`config.mk`:
```
export PLATFORM = ihp-sg13g2
export DESIGN_NAME = vga_timing_gen
export DESIGN_NICKNAME = d
export VERILOG_FILES = /design/src/rtl/vga_timing_gen.sv
export SDC_FILE = /design/constraint.sdc
export NUM_CORES = 1
export LEC_CHECK = 0
export ABC_AREA = 1
export BUFFER_PORTS_ARGS = -buffer_cell sg13g2_buf_2
export CELL_PAD_IN_SITES_DETAIL_PLACEMENT = 2
export CELL_PAD_IN_SITES_GLOBAL_PLACEMENT = 2
export CORE_MARGIN = 25
export CORE_UTILIZATION = 35
export DETAILED_ROUTE_END_ITERATION = 12
export PLACE_DENSITY_LB_ADDON = 0.2
export SKIP_LAST_GASP = 1
export SLEW_MARGIN = 25
export SYNTH_ARGS = -nofsm -noshare
export SYNTH_HDL_FRONTEND = slang
export SYNTH_SLANG_ARGS = --single-unit
export TNS_END_PERCENT = 20
```
`constraint.sdc`:
```
create_clock -name clk -period 3.88 [get_ports clk]
set_input_delay 0.194 -clock clk [delete_from_list [all_inputs] [get_ports clk]]
set_output_delay 0.194 -clock clk [all_outputs]
set_load 0.01 [all_outputs]
```
`src/rtl/vga_timing_gen.sv`:
```
// VGA raster timing source: pixel/line counters, sync and blank decode,
// line/frame ticks and a completed-frame counter. Every output is a flop;
// flags are decoded from the next count so they line up with the count shown.
module vga_timing_gen #(
    parameter int   H_ACTIVE = 800,
    parameter int   H_FP     = 40,
    parameter int   H_SYNC   = 128,
    parameter int   H_BP     = 88,
    parameter int   V_ACTIVE = 600,
    parameter int   V_FP     = 1,
    parameter int   V_SYNC   = 4,
    parameter int   V_BP     = 23,
    parameter logic HS_POL   = 1'b1,
    parameter logic VS_POL   = 1'b1
) (
    input  logic        clk,
    input  logic        rst,
    input  logic        en_i,
    output logic [11:0] hcount_o,
    output logic [11:0] vcount_o,
    output logic        hsync_o,
    output logic        vsync_o,
    output logic        hblnk_o,
    output logic        vblnk_o,
    output logic [11:0] rgb_o,
    output logic        frame_start_o,
    output logic        line_start_o,
    output logic [15:0] frame_cnt_o
);

    localparam int HT = H_ACTIVE + H_FP + H_SYNC + H_BP;
    localparam int VT = V_ACTIVE + V_FP + V_SYNC + V_BP;

    localparam logic [11:0] H_LAST   = 12'(HT - 1);
    localparam logic [11:0] V_LAST   = 12'(VT - 1);
    localparam logic [11:0] H_ACT    = 12'(H_ACTIVE);
    localparam logic [11:0] V_ACT    = 12'(V_ACTIVE);
    localparam logic [11:0] HS_START = 12'(H_ACTIVE + H_FP);
    localparam logic [11:0] HS_END   = 12'(H_ACTIVE + H_FP + H_SYNC);
    localparam logic [11:0] VS_START = 12'(V_ACTIVE + V_FP);
    localparam logic [11:0] VS_END   = 12'(V_ACTIVE + V_FP + V_SYNC);

    // The 12-bit counters must be able to hold the last count of each axis.
    generate
        if ((HT - 1) > 4095 || (VT - 1) > 4095) begin : g_range_chk
            $error("vga_timing_gen: raster totals exceed 12-bit counter range");
        end
    endgenerate

    logic [11:0] hcount_q, hcount_d;
    logic [11:0] vcount_q, vcount_d;
    logic [15:0] frame_cnt_q, frame_cnt_d;
    logic        hsync_q, hsync_d;
    logic        vsync_q, vsync_d;
    logic        hblnk_q, hblnk_d;
    logic        vblnk_q, vblnk_d;
    logic        line_start_q, line_start_d;
    logic        frame_start_q, frame_start_d;
    logic [11:0] rgb_q;

    // Next count, tick pulses and flags decoded from that next count.
    always_comb begin
        hcount_d      = hcount_q;
        vcount_d      = vcount_q;
        frame_cnt_d   = frame_cnt_q;
        hsync_d       = hsync_q;
        vsync_d       = vsync_q;
        hblnk_d       = hblnk_q;
        vblnk_d       = vblnk_q;
        line_start_d  = 1'b0;
        frame_start_d = 1'b0;
        if (en_i) begin
            if (hcount_q == H_LAST) begin
                hcount_d     = 12'd0;
                line_start_d = 1'b1;
                if (vcount_q == V_LAST) begin
                    vcount_d      = 12'd0;
                    frame_start_d = 1'b1;
                    frame_cnt_d   = frame_cnt_q + 16'd1;
                end else begin
                    vcount_d = vcount_q + 12'd1;
                end
            end else begin
                hcount_d = hcount_q + 12'd1;
            end
            hblnk_d = (hcount_d >= H_ACT);
            vblnk_d = (vcount_d >= V_ACT);
            hsync_d = ((hcount_d >= HS_START) && (hcount_d < HS_END)) ? HS_POL : ~HS_POL;
            vsync_d = ((vcount_d >= VS_START) && (vcount_d < VS_END)) ? VS_POL : ~VS_POL;
        end else begin
            // Paused: everything holds and ticks stay low (set by defaults).
            line_start_d  = 1'b0;
            frame_start_d = 1'b0;
        end
    end

    // State register; reset wins over enable and drops any sync in progress.
    always_ff @(posedge clk) begin
        if (rst) begin
            hcount_q      <= 12'd0;
            vcount_q      <= 12'd0;
            frame_cnt_q   <= 16'd0;
            hsync_q       <= ~HS_POL;
            vsync_q       <= ~VS_POL;
            hblnk_q       <= 1'b0;
            vblnk_q       <= 1'b0;
            line_start_q  <= 1'b0;
            frame_start_q <= 1'b0;
            rgb_q         <= 12'h000;
        end else begin
            hcount_q      <= hcount_d;
            vcount_q      <= vcount_d;
            frame_cnt_q   <= frame_cnt_d;
            hsync_q       <= hsync_d;
            vsync_q       <= vsync_d;
            hblnk_q       <= hblnk_d;
            vblnk_q       <= vblnk_d;
            line_start_q  <= line_start_d;
            frame_start_q <= frame_start_d;
            rgb_q         <= 12'h000;
        end
    end

    assign hcount_o      = hcount_q;
    assign vcount_o      = vcount_q;
    assign hsync_o       = hsync_q;
    assign vsync_o       = vsync_q;
    assign hblnk_o       = hblnk_q;
    assign vblnk_o       = vblnk_q;
    assign rgb_o         = rgb_q;
    assign frame_start_o = frame_start_q;
    assign line_start_o  = line_start_q;
    assign frame_cnt_o   = frame_cnt_q;

endmodule

```
# Yosys cells after proc, flatten, opt, wreduce, memory -nomap -nowiden
# Cells that the tools add are included.
# word_totals
reg_bits,46
out_inout_bits,58
elab_cells,36
inputBits,3
# op_classes
n_reduce_logical,5
bitwise,2
eq_ne,2
n_mux,9
n_lt_le_gt_ge,6
n_addsub,3
# ops
operator,count
$mux 12,5
$ge 12x10->1 const B,4
$add 12x1->12 const B,2
$lt 12x10->1 const B,2
$add 16x1->16 const B,1
$eq 12x10->1 const B,1
$eq 12x11->1 const B,1
$mux 1,4
$reduce_and 3->1,1
$reduce_or 3->1,1
$logic_and 1x1->1,2
$not 1->1,2
$reduce_or 2->1,1

# Depth between registers and ports, before layout
# Gate-level depths: netlist of run 1.
# depth
word_depth,7
mapped_depth,16
depth_no_buf,16

# Worst setup path before layout of run 1
# Ideal clock, no wire load.
# synth_timing
path_kind,register to register
from,"reg hcount_q[0], in the netlist hcount_o[0]"
to,"reg hsync_q, in the netlist hsync_o"
path_buffers,0
path_slack_ns,2.409
t_arrival_ns,1.343
period_less_slack_ns,1.471
t_required_ns,3.752
setup_time_ns,0.128
path_stages_with_launch,15
path_cell_list,dfrbpq_1 > nand3_1 > nor2b_2 > inv_1 > nor2_2 > nand2_1 > nor2b_2 > nand2_2 > nor2_2 > nand3_1 > xor2_1 > nand2_1 > nor3_1 > nand2_1 > o21ai_1
# synth_between
elab_chain_len,6
elab_cells_between_ends,8
cone_classes,1 x add/sub; 2 x order compare; 1 x eq/ne; 3 x mux; 1 x reduce/logical
# synth_rtl
item,line,source
from (decl),50,"logic [11:0] hcount_q, hcount_d;"
from (signal assigned),111,hcount_q <= hcount_d;
$add 12x1->12 / $eq 12x11->1 (equally long branches),"84, 73",
$mux 12 *,73,if (hcount_q == H_LAST) begin
$mux 12 *,72,if (en_i) begin
$ge 12x10->1 / $lt 12x10->1 (equally long branches),88,hsync_d = ((hcount_d >= HS_START) && (hcount_d < HS_END)) ? HS_POL : ~HS_POL;
$logic_and 1x1->1 *,88,
$mux 1 *,88,
to (signal assigned),103,hsync_q <= ~HS_POL;
to (signal assigned),114,hsync_q <= hsync_d;
to (decl),53,"logic hsync_q, hsync_d;"
# Every way passes the cells marked *; elsewhere a longest branch is shown, timed or not. The select of a mux whose other input is x is not followed.
# A chain may end at the register's enable or synchronous reset.

# Worst setup path after layout of run 1
# layout_timing
from,"reg vcount_q[9], in the netlist vcount_o[9]"
to,"reg frame_cnt_q[9], in the netlist frame_cnt_o[9]"
# layout_between
elab_chain_len,2
# layout_rtl
item,line,source
from (decl),51,"logic [11:0] vcount_q, vcount_d;"
from (signal assigned),112,vcount_q <= vcount_d;
$eq 12x10->1,76,if (vcount_q == V_LAST) begin
$reduce_and 3->1 (no source line),--,
to (signal assigned),113,frame_cnt_q <= frame_cnt_d;
to (decl),52,"logic [15:0] frame_cnt_q, frame_cnt_d;"
# Every way passes these cells.

==> impl_results.md, run 1 <==
- Yosys warns: 1
- Post-synth cell types: 26
- Pre-CTS setup slack: 2.07 ns
- Number of port buffers: 48
- Ratio of cells with drive above 1 in the final layout: 15.8%
- Power Total: 0.877 mW
- Clock root buffer: buf_4
- Count leader, synth: nand2_1
- Via count: 2,422
- Clock sink count: 46
- Number of buffers created by CTS: 9
- Critical path endpoint category: flop
- H-tree lvl count: 3
- DR vias/cell: 5.23
- Final #Nets: 466
- Clock Skew: 0.00650 ns
- Largest family of logic cells by synthesized area: simple AND/OR/NAND/NOR gates
- Metal4 WL: 94 um
- Antenna diodes: 0
- Avg WL per Cell: 25.2 um
- Xor/xnor share of the synthesized area: 3.31%
- Post-synthesis compound-gate area fraction: 8.20%
- Prevailing post-synth register cell: dfrbpq_1
- Unrepaired setup endpoints after global routing: false
- Worst hold slack: 0.152 ns
- FILL cells: 960
- GP Congestion: 0.503
- Initial DRT Pass Iterations: 4
- Post-CTS sizing: 0
- Total Wirelength: 11,700 um
- Max-fanout violation count: 0
- Post-CTS setup buffers: 0
- Reg2Reg Launch Point: vcount_o[9]
- Critical Path RT: 3.99 ns
- Maximum root-to-sink buffer count: 2
- Mean Syn Cell Area: 13.4 um^2
- Fin crit period: 1.82 ns
- Synth cell count leaders: nand2_1 (70), dfrbpq_1 (46), nor2_1 (44)
- Initial antenna violation count: 0
- Tap cells: 0
- Power per cell area: 153 nW/um^2
- Largest net degree at the start of global routing: 9
- Clk slew on worst S/H paths: 0.05 ns
- Post-synthesis simple-gate area fraction: 33.0%
- Antenna Nets Post-Route: 0
- Grt ovf: 0
- Critical Path Start: vcount_o[9]
- I/O Pins: 61
- Mapped Area: 4820 um^2
- Die height: 167 um
- Gr usage total: 5.81%
- Mux share of post-synthesis cell area: 0%
- DR DRC count: 0
- Area of the die: 28,000 um^2
- Yosys reg bits: 46
- # setup viols final: 0
- P&R area growth vs syn: 18.4%
- Leakage: 468 nW
- Finished Layout Cells: 463
- Internal reg-to-reg setup slack: 2.06 ns
- HPWL Detailed: 9540 um
- CP arrival: 1.93 ns
- Hold buffers post-CTS: 0
- Die width: 167 um
- Status: complete, no violations
- Final Cycle Share: 46.9%
- Post-synth top area cell: dfrbpq_1
- Max Cap Viol: 0
- Critical path class: flop to flop
- Vias in the first global route: 2,715
- Routed Metal2 length: 6320 um
- Core Footprint: 13,200 um^2
- Startpoint types: flop
- CTS tree: done
- Tightest Hold Check Type: input port to flop
- Initial drt markers: 83
- Final Max Slew Viols: 0
- Initial Utilization: 36.5%
- Worst skew pair latency: 0.24 ns
- Fmax: 0.550 GHz
- Critical Path Fanout Max: 5
- Final Hold Vio Count: 0
- Max VDD drop: 2.24 mV
- First-pass GRT wire length: 18,600 um
- Largest cells by area after synthesis: dfrbpq_1 (47%), nand2_1 (11%), nor2_1 (6.6%)
- Hold path startpoint: rst
- Measured slew at the worst slew-check pin: 0.297 ns
- Cells after synthesis: 360
- Seq/Total Area, Yosys: 46.7%
- Top-area cell type share of the netlist area: 46.7%
- Min setup slack post-route: 2.06 ns
- Metal3 WL post-DR: 5260 um
- TNS Setup: 0 ns
- Cell Rows: 30
- Cells after DPL: 452
- Max-slew headroom at the worst pin: 88.2%
[report_power, final]
| part | internal (mW) | switching, mW |
|---|---|---|
| sequential | 0.644 | 0.00305 |
| combinational | 0.00799 | 0.0253 |
| clock | 0.0869 | 0.109 |
| total | 0.739 | 0.137 |
[routing by layer]
layer / vias up / part of all wire, % / track usage, %
Metal5: - / 0 / 0
Metal4: 0 / 0.81 / 0
Metal3: 13 / 45 / 9.36
Metal2: 1085 / 54 / 14.4
Metal1: 1324 / - / -
[flip-flops by register name, summed over array words and instances, names as in the netlist]
register / count
vsync_o: 1
vblnk_o: 1
frame_start_o: 1
frame_cnt_o: 16
vcount_o: 12
hcount_o: 12
hblnk_o: 1
hsync_o: 1
line_start_o: 1
[through the flow]
stage / util (%) / area, um^2
after floorplan: - / 5230
after CTS: 43.2 / 5710
after global routing: 43.2 / 5710
after global placement: 42.1 / 5570
after detailed placement: 42.1 / 5570
final: 43.2 / 5710
[worst max-delay path, cell delays in order (launching register included)]
cell      delay, ns
dfrbpq_1       0.23
inv_1          0.08
nor3_1         0.20
inv_1          0.07
nor4_1         0.14
nand2_1        0.18
nor2_1         0.14
inv_1          0.07
nor2_2         0.09
nand2_1        0.06
inv_1          0.04
nand2_1        0.08
nor3_1         0.15
nor2_1         0.06
nor3_1         0.08
[cells by family after synthesis]
family                    after synthesis
xor gates and xnor gates               11
DFF                                    46
buffers and inverters                  66
AOI/OAI and AO/OA                      43
and+or+nand+nor                       192
other                                   2
[layout by cell type, fill, tap and decap left out, drive strengths merged, types with 2 or more instances in the layout]
cell    instances
nor3           30
xor2            4
a21oi          19
nor4            2
o21ai          23
dfrbpq         46
nand2b          3
nand4           7
nor2           48
nand3          17
buf            64
tiehi          46
inv            49
tielo          12
nor2b           9
xnor2           7
nand2          74
[worst paths after layout]
kind / endpoint / depth (start not counted)
max: frame_cnt_o[9] / 14
min reg2reg: vsync_o / 2
min: hcount_o[3] / 2
max reg2reg: frame_cnt_o[9] / 14
[area by class of cell]
cell class	count	area, um^2	area share, %
sequential	46	2250	39.5
timing repair buffer	55	486	8.51
clock inverter	2	10.9	0.191
inverter	47	263	4.61
clock buffer	9	131	2.29
multi-input combinational	246	2150	37.6
tie	58	421	7.37
Power figures use the tool's default switching activity.
==> run 2, diff against run 1 <==
CORE_UTILIZATION = 34   (was 35)
clock period = 1.7 ns   (was 3.88 ns; I/O delays follow)
==> impl_results.md, run 2 (same netlist as run 1, synthesis figures left out) <==
- Layout Utilization: 44.7% (+1.5 points)
- Levels on crit path: 14 (unchanged)
- Internal reg-to-reg setup slack: 0.1 ns (-1.96 ns)
- Clk slew on worst S/H paths: 0.06 ns (about the same)
- GP Congestion: 0.491 (-2.5%)
- Antenna diodes: 0 (unchanged)
- Largest register FFs: 16 (unchanged)
- # setup viols final: 0 (unchanged)
- Max Cap Viol: 0 (unchanged)
- FILL cells: 1,013 (+5.5%)
- Grt ovf: 0 (unchanged)
- DR vias/cell: 5.17 (-1.2%)
- Number of buffers created by CTS: 9 (unchanged)
- Max-slew headroom at the worst pin: 90.7% (+2.6 points)
- Gr usage total: 6.04% (+0.23 points)
- Via count: 2,666 (+10%)
- Max VDD drop: 5.61 mV (+150%)
- Measured slew at the worst slew-check pin: 0.233 ns (-0.0641 ns)
- Largest net degree at the start of global routing: 9 (unchanged)
- First-pass GRT wire length: 19,300 um (+3.9%)
- Tap cells: 0 (unchanged)
- TNS Setup: 0 ns (unchanged)
- Fmax: 0.624 GHz (+14%)
- Critical Path RT: 1.83 ns (-2.16 ns)
- Cell area after placement: 5800 um^2 (+4.2%)
- Unrepaired setup endpoints after global routing: true
- Initial Utilization: 34.7% (-1.7 points)
- Worst path most repeated cell: nand2_2
- Commonest non-fill, non-tap cells in the layout: nand2_1 (62), buf_1 (55), buf_2 (51)
- Initial drt markers: 117 (+41%)
- Finished Layout Cells: 516 (+11%)
- Worst path cell trace: inv_2 -> nor2_1 -> nand2_1 -> nor2_2 -> nand4_1 -> nor3_2 -> nand2_2 -> inv_2 -> nand2_2 -> nand2_2 -> nor2b_2 -> nand3_1 -> nor2b_2 -> nor2b_1
- Status: complete, no violations
- H-tree lvl count: 3 (unchanged)
- Register Area: 2260 um^2 (+0.32%)
- Critical path class: flop to flop
- Fin area: 6210 um^2 (+8.8%)
- Avg WL per Cell: 25.2 um (-0.14%)
- Commonest non-fill, non-tap cell in the layout: nand2_1
- DR DRC count: 0 (unchanged)
- Cell Rows: 31 (+3.3%)
- HPWL Detailed: 10,300 um (+7.9%)
- CP arrival: 1.73 ns (-0.20 ns)
- Tightest Hold Check Type: input port to flop
- Total Wirelength: 13,000 um (+11%)
- Number of port buffers: 48 (unchanged)
- Vias in the first global route: 2,819 (+3.8%)
- Fin crit period: 1.60 ns (-0.217 ns)
- Initial DRT Pass Iterations: 5 (+1)
- Max-fanout violation count: 0 (unchanged)
- Cells after DPL: 483 (+6.9%)
- Die height: 169 um (+1.0%)
- Top delay family on crit path: simple AND/OR/NAND/NOR gates
- Area of the die: 28,600 um^2 (+2.1%)
- Slowest stage cell, crit path: dfrbpq_2
- Critical Path Fanout Max: 3 (-2)
- Power per cell area: 325 nW/um^2 (+110%)
- Antenna Nets Post-Route: 0 (unchanged)
- Min setup slack post-route: 0.0981 ns (-1.96 ns)
- Maximum root-to-sink buffer count: 2 (unchanged)
- Reg2reg path depth: 14 (unchanged)
- Clock root buffer: buf_4
- Final Max Slew Viols: 0 (unchanged)
- Die width: 169 um (+1.0%)
- Final #Nets: 519 (+11%)
- Slowest stage delay, CP: 0.20 ns (-0.03 ns)
- Worst skew pair latency: 0.24 ns (about the same)
- Final Hold Vio Count: 0 (unchanged)
- Clock sink count: 46 (unchanged)
- P&R area growth vs syn: 28.9%
- Initial antenna violation count: 0 (unchanged)
- Area taken by multi-input logic gates: 2240 um^2 (+4.2%)
- Bufs and invs on worst path: 2 (-2)
- Hold Path Cell Cnt: 2 (unchanged)
- I/O Pins: 61 (unchanged)
- CTS tree: done
- Startpoint types: flop
- Core Footprint: 13,900 um^2 (+5.0%)
- Pre-CTS setup slack: -0.0581 ns (-2.12 ns)
- Clock Skew: 0.0119 ns (+0.00541 ns)
- Hold buffers post-CTS: 0 (unchanged)
- Critical path endpoint category: flop
- Final Cycle Share: 94.2% (+47 points)
- Leakage: 480 nW (+2.5%)
- Ratio of cells with drive above 1 in the final layout: 19.4% (+3.6 points)
## run 2: repair_timing
action | CTS | global route
resized for setup | 1 | 22
pin swaps | 0 | 12
setup endpoints to repair | 2 | 13
setup buffers | 0 | 22
## run 2: worst paths after layout
| check | end | from |
|---|---|---|
| worst max-delay path | vblnk_o | hcount_o[4] |
| worst min-delay path | frame_cnt_o[11] | rst |
| worst max register to register | vblnk_o | hcount_o[4] |
| worst min register to register | vsync_o | vsync_o |
## run 2: per-stage QoR
stage          hold WS [ns]  power [mW]
2_1_floorplan         0.239        1.55
3_3_place_gp          0.270        1.58
3_5_place_dp          0.271        1.58
4_1_cts              0.0130        2.04
5_1_grt             0.00232        2.09
6_report             0.0260        2.02
## run 2: cell type report
cell class,count,area share [%]
flip-flops and latches,46,36.4
clock inverters,2,0.175
tie cells,58,6.77
inverters,47,4.23
clock buffers,9,2.10
repair buffers,108,14.3
multi-input cells,246,36.0
## run 2: worst reg2reg max path, stage delays in order (launching register included)
cell and delay, ns:
dfrbpq_2 0.20, inv_2 0.04, nor2_1 0.06, nand2_1 0.07
nor2_2 0.08, nand4_1 0.20, nor3_2 0.17, nand2_2 0.12
inv_2 0.06, nand2_2 0.06, nand2_2 0.05, nor2b_2 0.10
nand3_1 0.12, nor2b_2 0.12, nor2b_1 0.05
## run 2: layer usage
layer / vias up / global-route usage, % / wire [um]
Metal1: 1437 / - / -
Metal3: 16 / 9.36 / 5430
Metal2: 1213 / 15.5 / 7500
Metal5: - / 0 / 0
Metal4: 0 / 0 / 62
## run 2: report_power, final
| part | internal [mW] | switching [mW] | total [mW] |
|---|---|---|---|
| Combinational | 0.0222 | 0.0645 | 0.0867 |
| Clock | 0.199 | 0.259 | 0.458 |
| Sequential | 1.47 | 0.00408 | 1.47 |
| Total | 1.69 | 0.328 | 2.02 |
==> run 3, diff against run 2 <==
CORE_ASPECT_RATIO = 1.2   (was unset)
==> impl_results.md, run 3 (same netlist as run 1, synthesis figures left out) <==
- Grt ovf: 0 (unchanged)
- HPWL Detailed: 10,300 um (-0.25%)
- Metal3 WL post-DR: 4940 um (-9.1%)
- Largest register FFs: 16 (unchanged)
- Total Wirelength: 12,900 um (-0.57%)
- Critical Path Start: hcount_o[2]
- Initial Utilization: 34.7% (about the same)
- Die width: 159 um (-6.1%)
- Maximum root-to-sink buffer count: 2 (unchanged)
- Initial antenna violation count: 0 (unchanged)
- Antenna diodes: 0 (unchanged)
- Routed Metal2 length: 7720 um (+2.9%)
- Avg WL per Cell: 25.3 um (+0.40%)
- FILL cells: 1,012 (-0.099%)
- Worst skew pair latency: 0.24 ns (about the same)
- Clock sink count: 46 (unchanged)
- Cell area after placement: 5780 um^2 (-0.41%)
- Clock root buffer: buf_4
- Final #Nets: 514 (-0.96%)
- Gr usage total: 5.93% (-0.11 points)
- Pre-CTS setup slack: -0.0142 ns (+0.0439 ns)
- TNS Setup: -0.0187 ns (-0.0187 ns)
- Fmax: 0.582 GHz (-6.8%)
- Initial drt markers: 102 (-13%)
- Final Hold Vio Count: 0 (unchanged)
- # setup viols final: 1 (+1)
- H-tree lvl count: 3 (unchanged)
- DR vias/cell: 5.22 (+1.0%)
- Slowest stage delay, CP: 0.20 ns (about the same)
- Commonest non-fill, non-tap cells in the layout: nand2_1 (65), buf_1 (52), buf_2 (51)
- Measured slew at the worst slew-check pin: 0.218 ns (-0.0146 ns)
- Fin crit period: 1.72 ns (+0.117 ns)
- Min setup slack post-route: -0.0187 ns (-0.117 ns)
- Slowest stage cell, crit path: dfrbpq_2
- Tightest Hold Check Type: input port to flop
- Unrepaired setup endpoints after global routing: true
- Max-fanout violation count: 0 (unchanged)
- Tap cells: 0 (unchanged)
- Ratio of cells with drive above 1 in the final layout: 18.2% (-1.2 points)
- Fin area: 6140 um^2 (-1.2%)
- Leakage: 483 nW (+0.61%)
- Max-slew headroom at the worst pin: 91.3% (+0.58 points)
- Power per cell area: 329 nW/um^2 (+1.3%)
- Worst path cell trace: nand3_1 -> nor2b_2 -> buf_2 -> nand3_1 -> nor3_2 -> nand3_1 -> nand3_1 -> nand2_1 -> nor2b_1 -> nand3_1 -> buf_1 -> nor2b_1 -> nor2b_1
- Final Cycle Share: 101% (+6.9 points)
- DR DRC count: 0 (unchanged)
- Failing checks: negative setup slack
- Critical Path Fanout Max: 3 (unchanged)
- Cell Rows: 34 (+9.7%)
- Status: complete, but fails checks
- Critical path endpoint category: flop
- Largest net degree at the start of global routing: 9 (unchanged)
- Clk slew on worst S/H paths: 0.05 ns (about the same)
- Worst path most repeated cell: nand3_1
- CTS tree: done
- Hold buffers post-CTS: 0 (unchanged)
- Vias in the first global route: 2,804 (-0.53%)
- Hold path startpoint: rst
- Antenna Nets Post-Route: 0 (unchanged)
- Via count: 2,667 (+0.038%)
- Initial DRT Pass Iterations: 4 (-1)
- P&R area growth vs syn: 27.4%
- Startpoint types: flop
- Cells after DPL: 481 (-0.41%)
- Internal reg-to-reg setup slack: -0.02 ns (-0.12 ns)
- Reg2Reg Launch Point: hcount_o[2]
- Core Footprint: 13,900 um^2 (about the same)
- Highest Signal Layer: Metal4
- Clock Skew: 0.00767 ns (-0.00424 ns)
- Critical Path RT: 1.83 ns (about the same)
- Finished Layout Cells: 511 (-0.97%)
- Final Max Slew Viols: 0 (unchanged)
- First-pass GRT wire length: 19,200 um (-0.41%)
- GP Congestion: 0.474 (-3.3%)
- Metal4 WL: 264 um (+330%)
- Max Cap Viol: 0 (unchanged)
- CP arrival: 1.85 ns (+0.12 ns)
- Number of buffers created by CTS: 9 (unchanged)
- Max VDD drop: 4.22 mV (-25%)
- Area of the die: 28,600 um^2 (+0.17%)
- Number of port buffers: 48 (unchanged)
- Die height: 180 um (+6.7%)
- Critical path class: flop to flop
- Commonest non-fill, non-tap cell in the layout: nand2_1
- I/O Pins: 61 (unchanged)
[run 3: final timing paths]
kind                                     to  cells after the start
worst max-delay path                vblnk_o                     13
worst min-delay path            hcount_o[4]                      2
worst max register to register      vblnk_o                     13
worst min register to register      vsync_o                      2
[run 3: final cells by class]
class / count / area, um^2 / area share, %
Clock inverter: 2 / 10.9 / 0.177
Tie cell: 58 / 421 / 6.85
Inverter: 47 / 267 / 4.34
Sequential cell: 46 / 2260 / 36.8
Timing Repair Buffer: 103 / 840 / 13.7
Multi-Input combinational cell: 246 / 2220 / 36.1
Clock buffer: 9 / 131 / 2.13
[run 3: what timing repair did]
action                     CTS  global route
pin swaps                    1            12
setup buffers                0            19
setup endpoints to repair    3            10
gates resized for setup      1            17
[run 3: power by group]
group	internal [mW]	total, mW	switching [mW]
sequential	1.47	1.47	0.00336
combinational	0.0215	0.0879	0.0664
clock	0.199	0.461	0.262
[run 3: routing by layer]
layer | vias to the layer above | track usage [%]
Metal5 | - | 0
Metal1 | 1423 | -
Metal4 | 0 | 0.155
Metal2 | 1208 | 16.2
Metal3 | 36 | 8.28
[run 3: through the flow]
stage	utilization (%)	total power, mW	hold WS, ns
after global placement	41.6	1.58	0.283
after detailed placement	41.6	1.58	0.289
after global routing	44.2	2.10	0.0274
after floorplan	-	1.55	0.239
final	44.2	2.02	0.0349
after CTS	42.7	2.04	0.0337
[run 3: critical path: cells and delay by family, from the launching register on]
kind                   cells  cell delay [ns]
DFF                        1             0.20
buffers and inverters      2             0.21
and+or+nand+nor           11             1.21
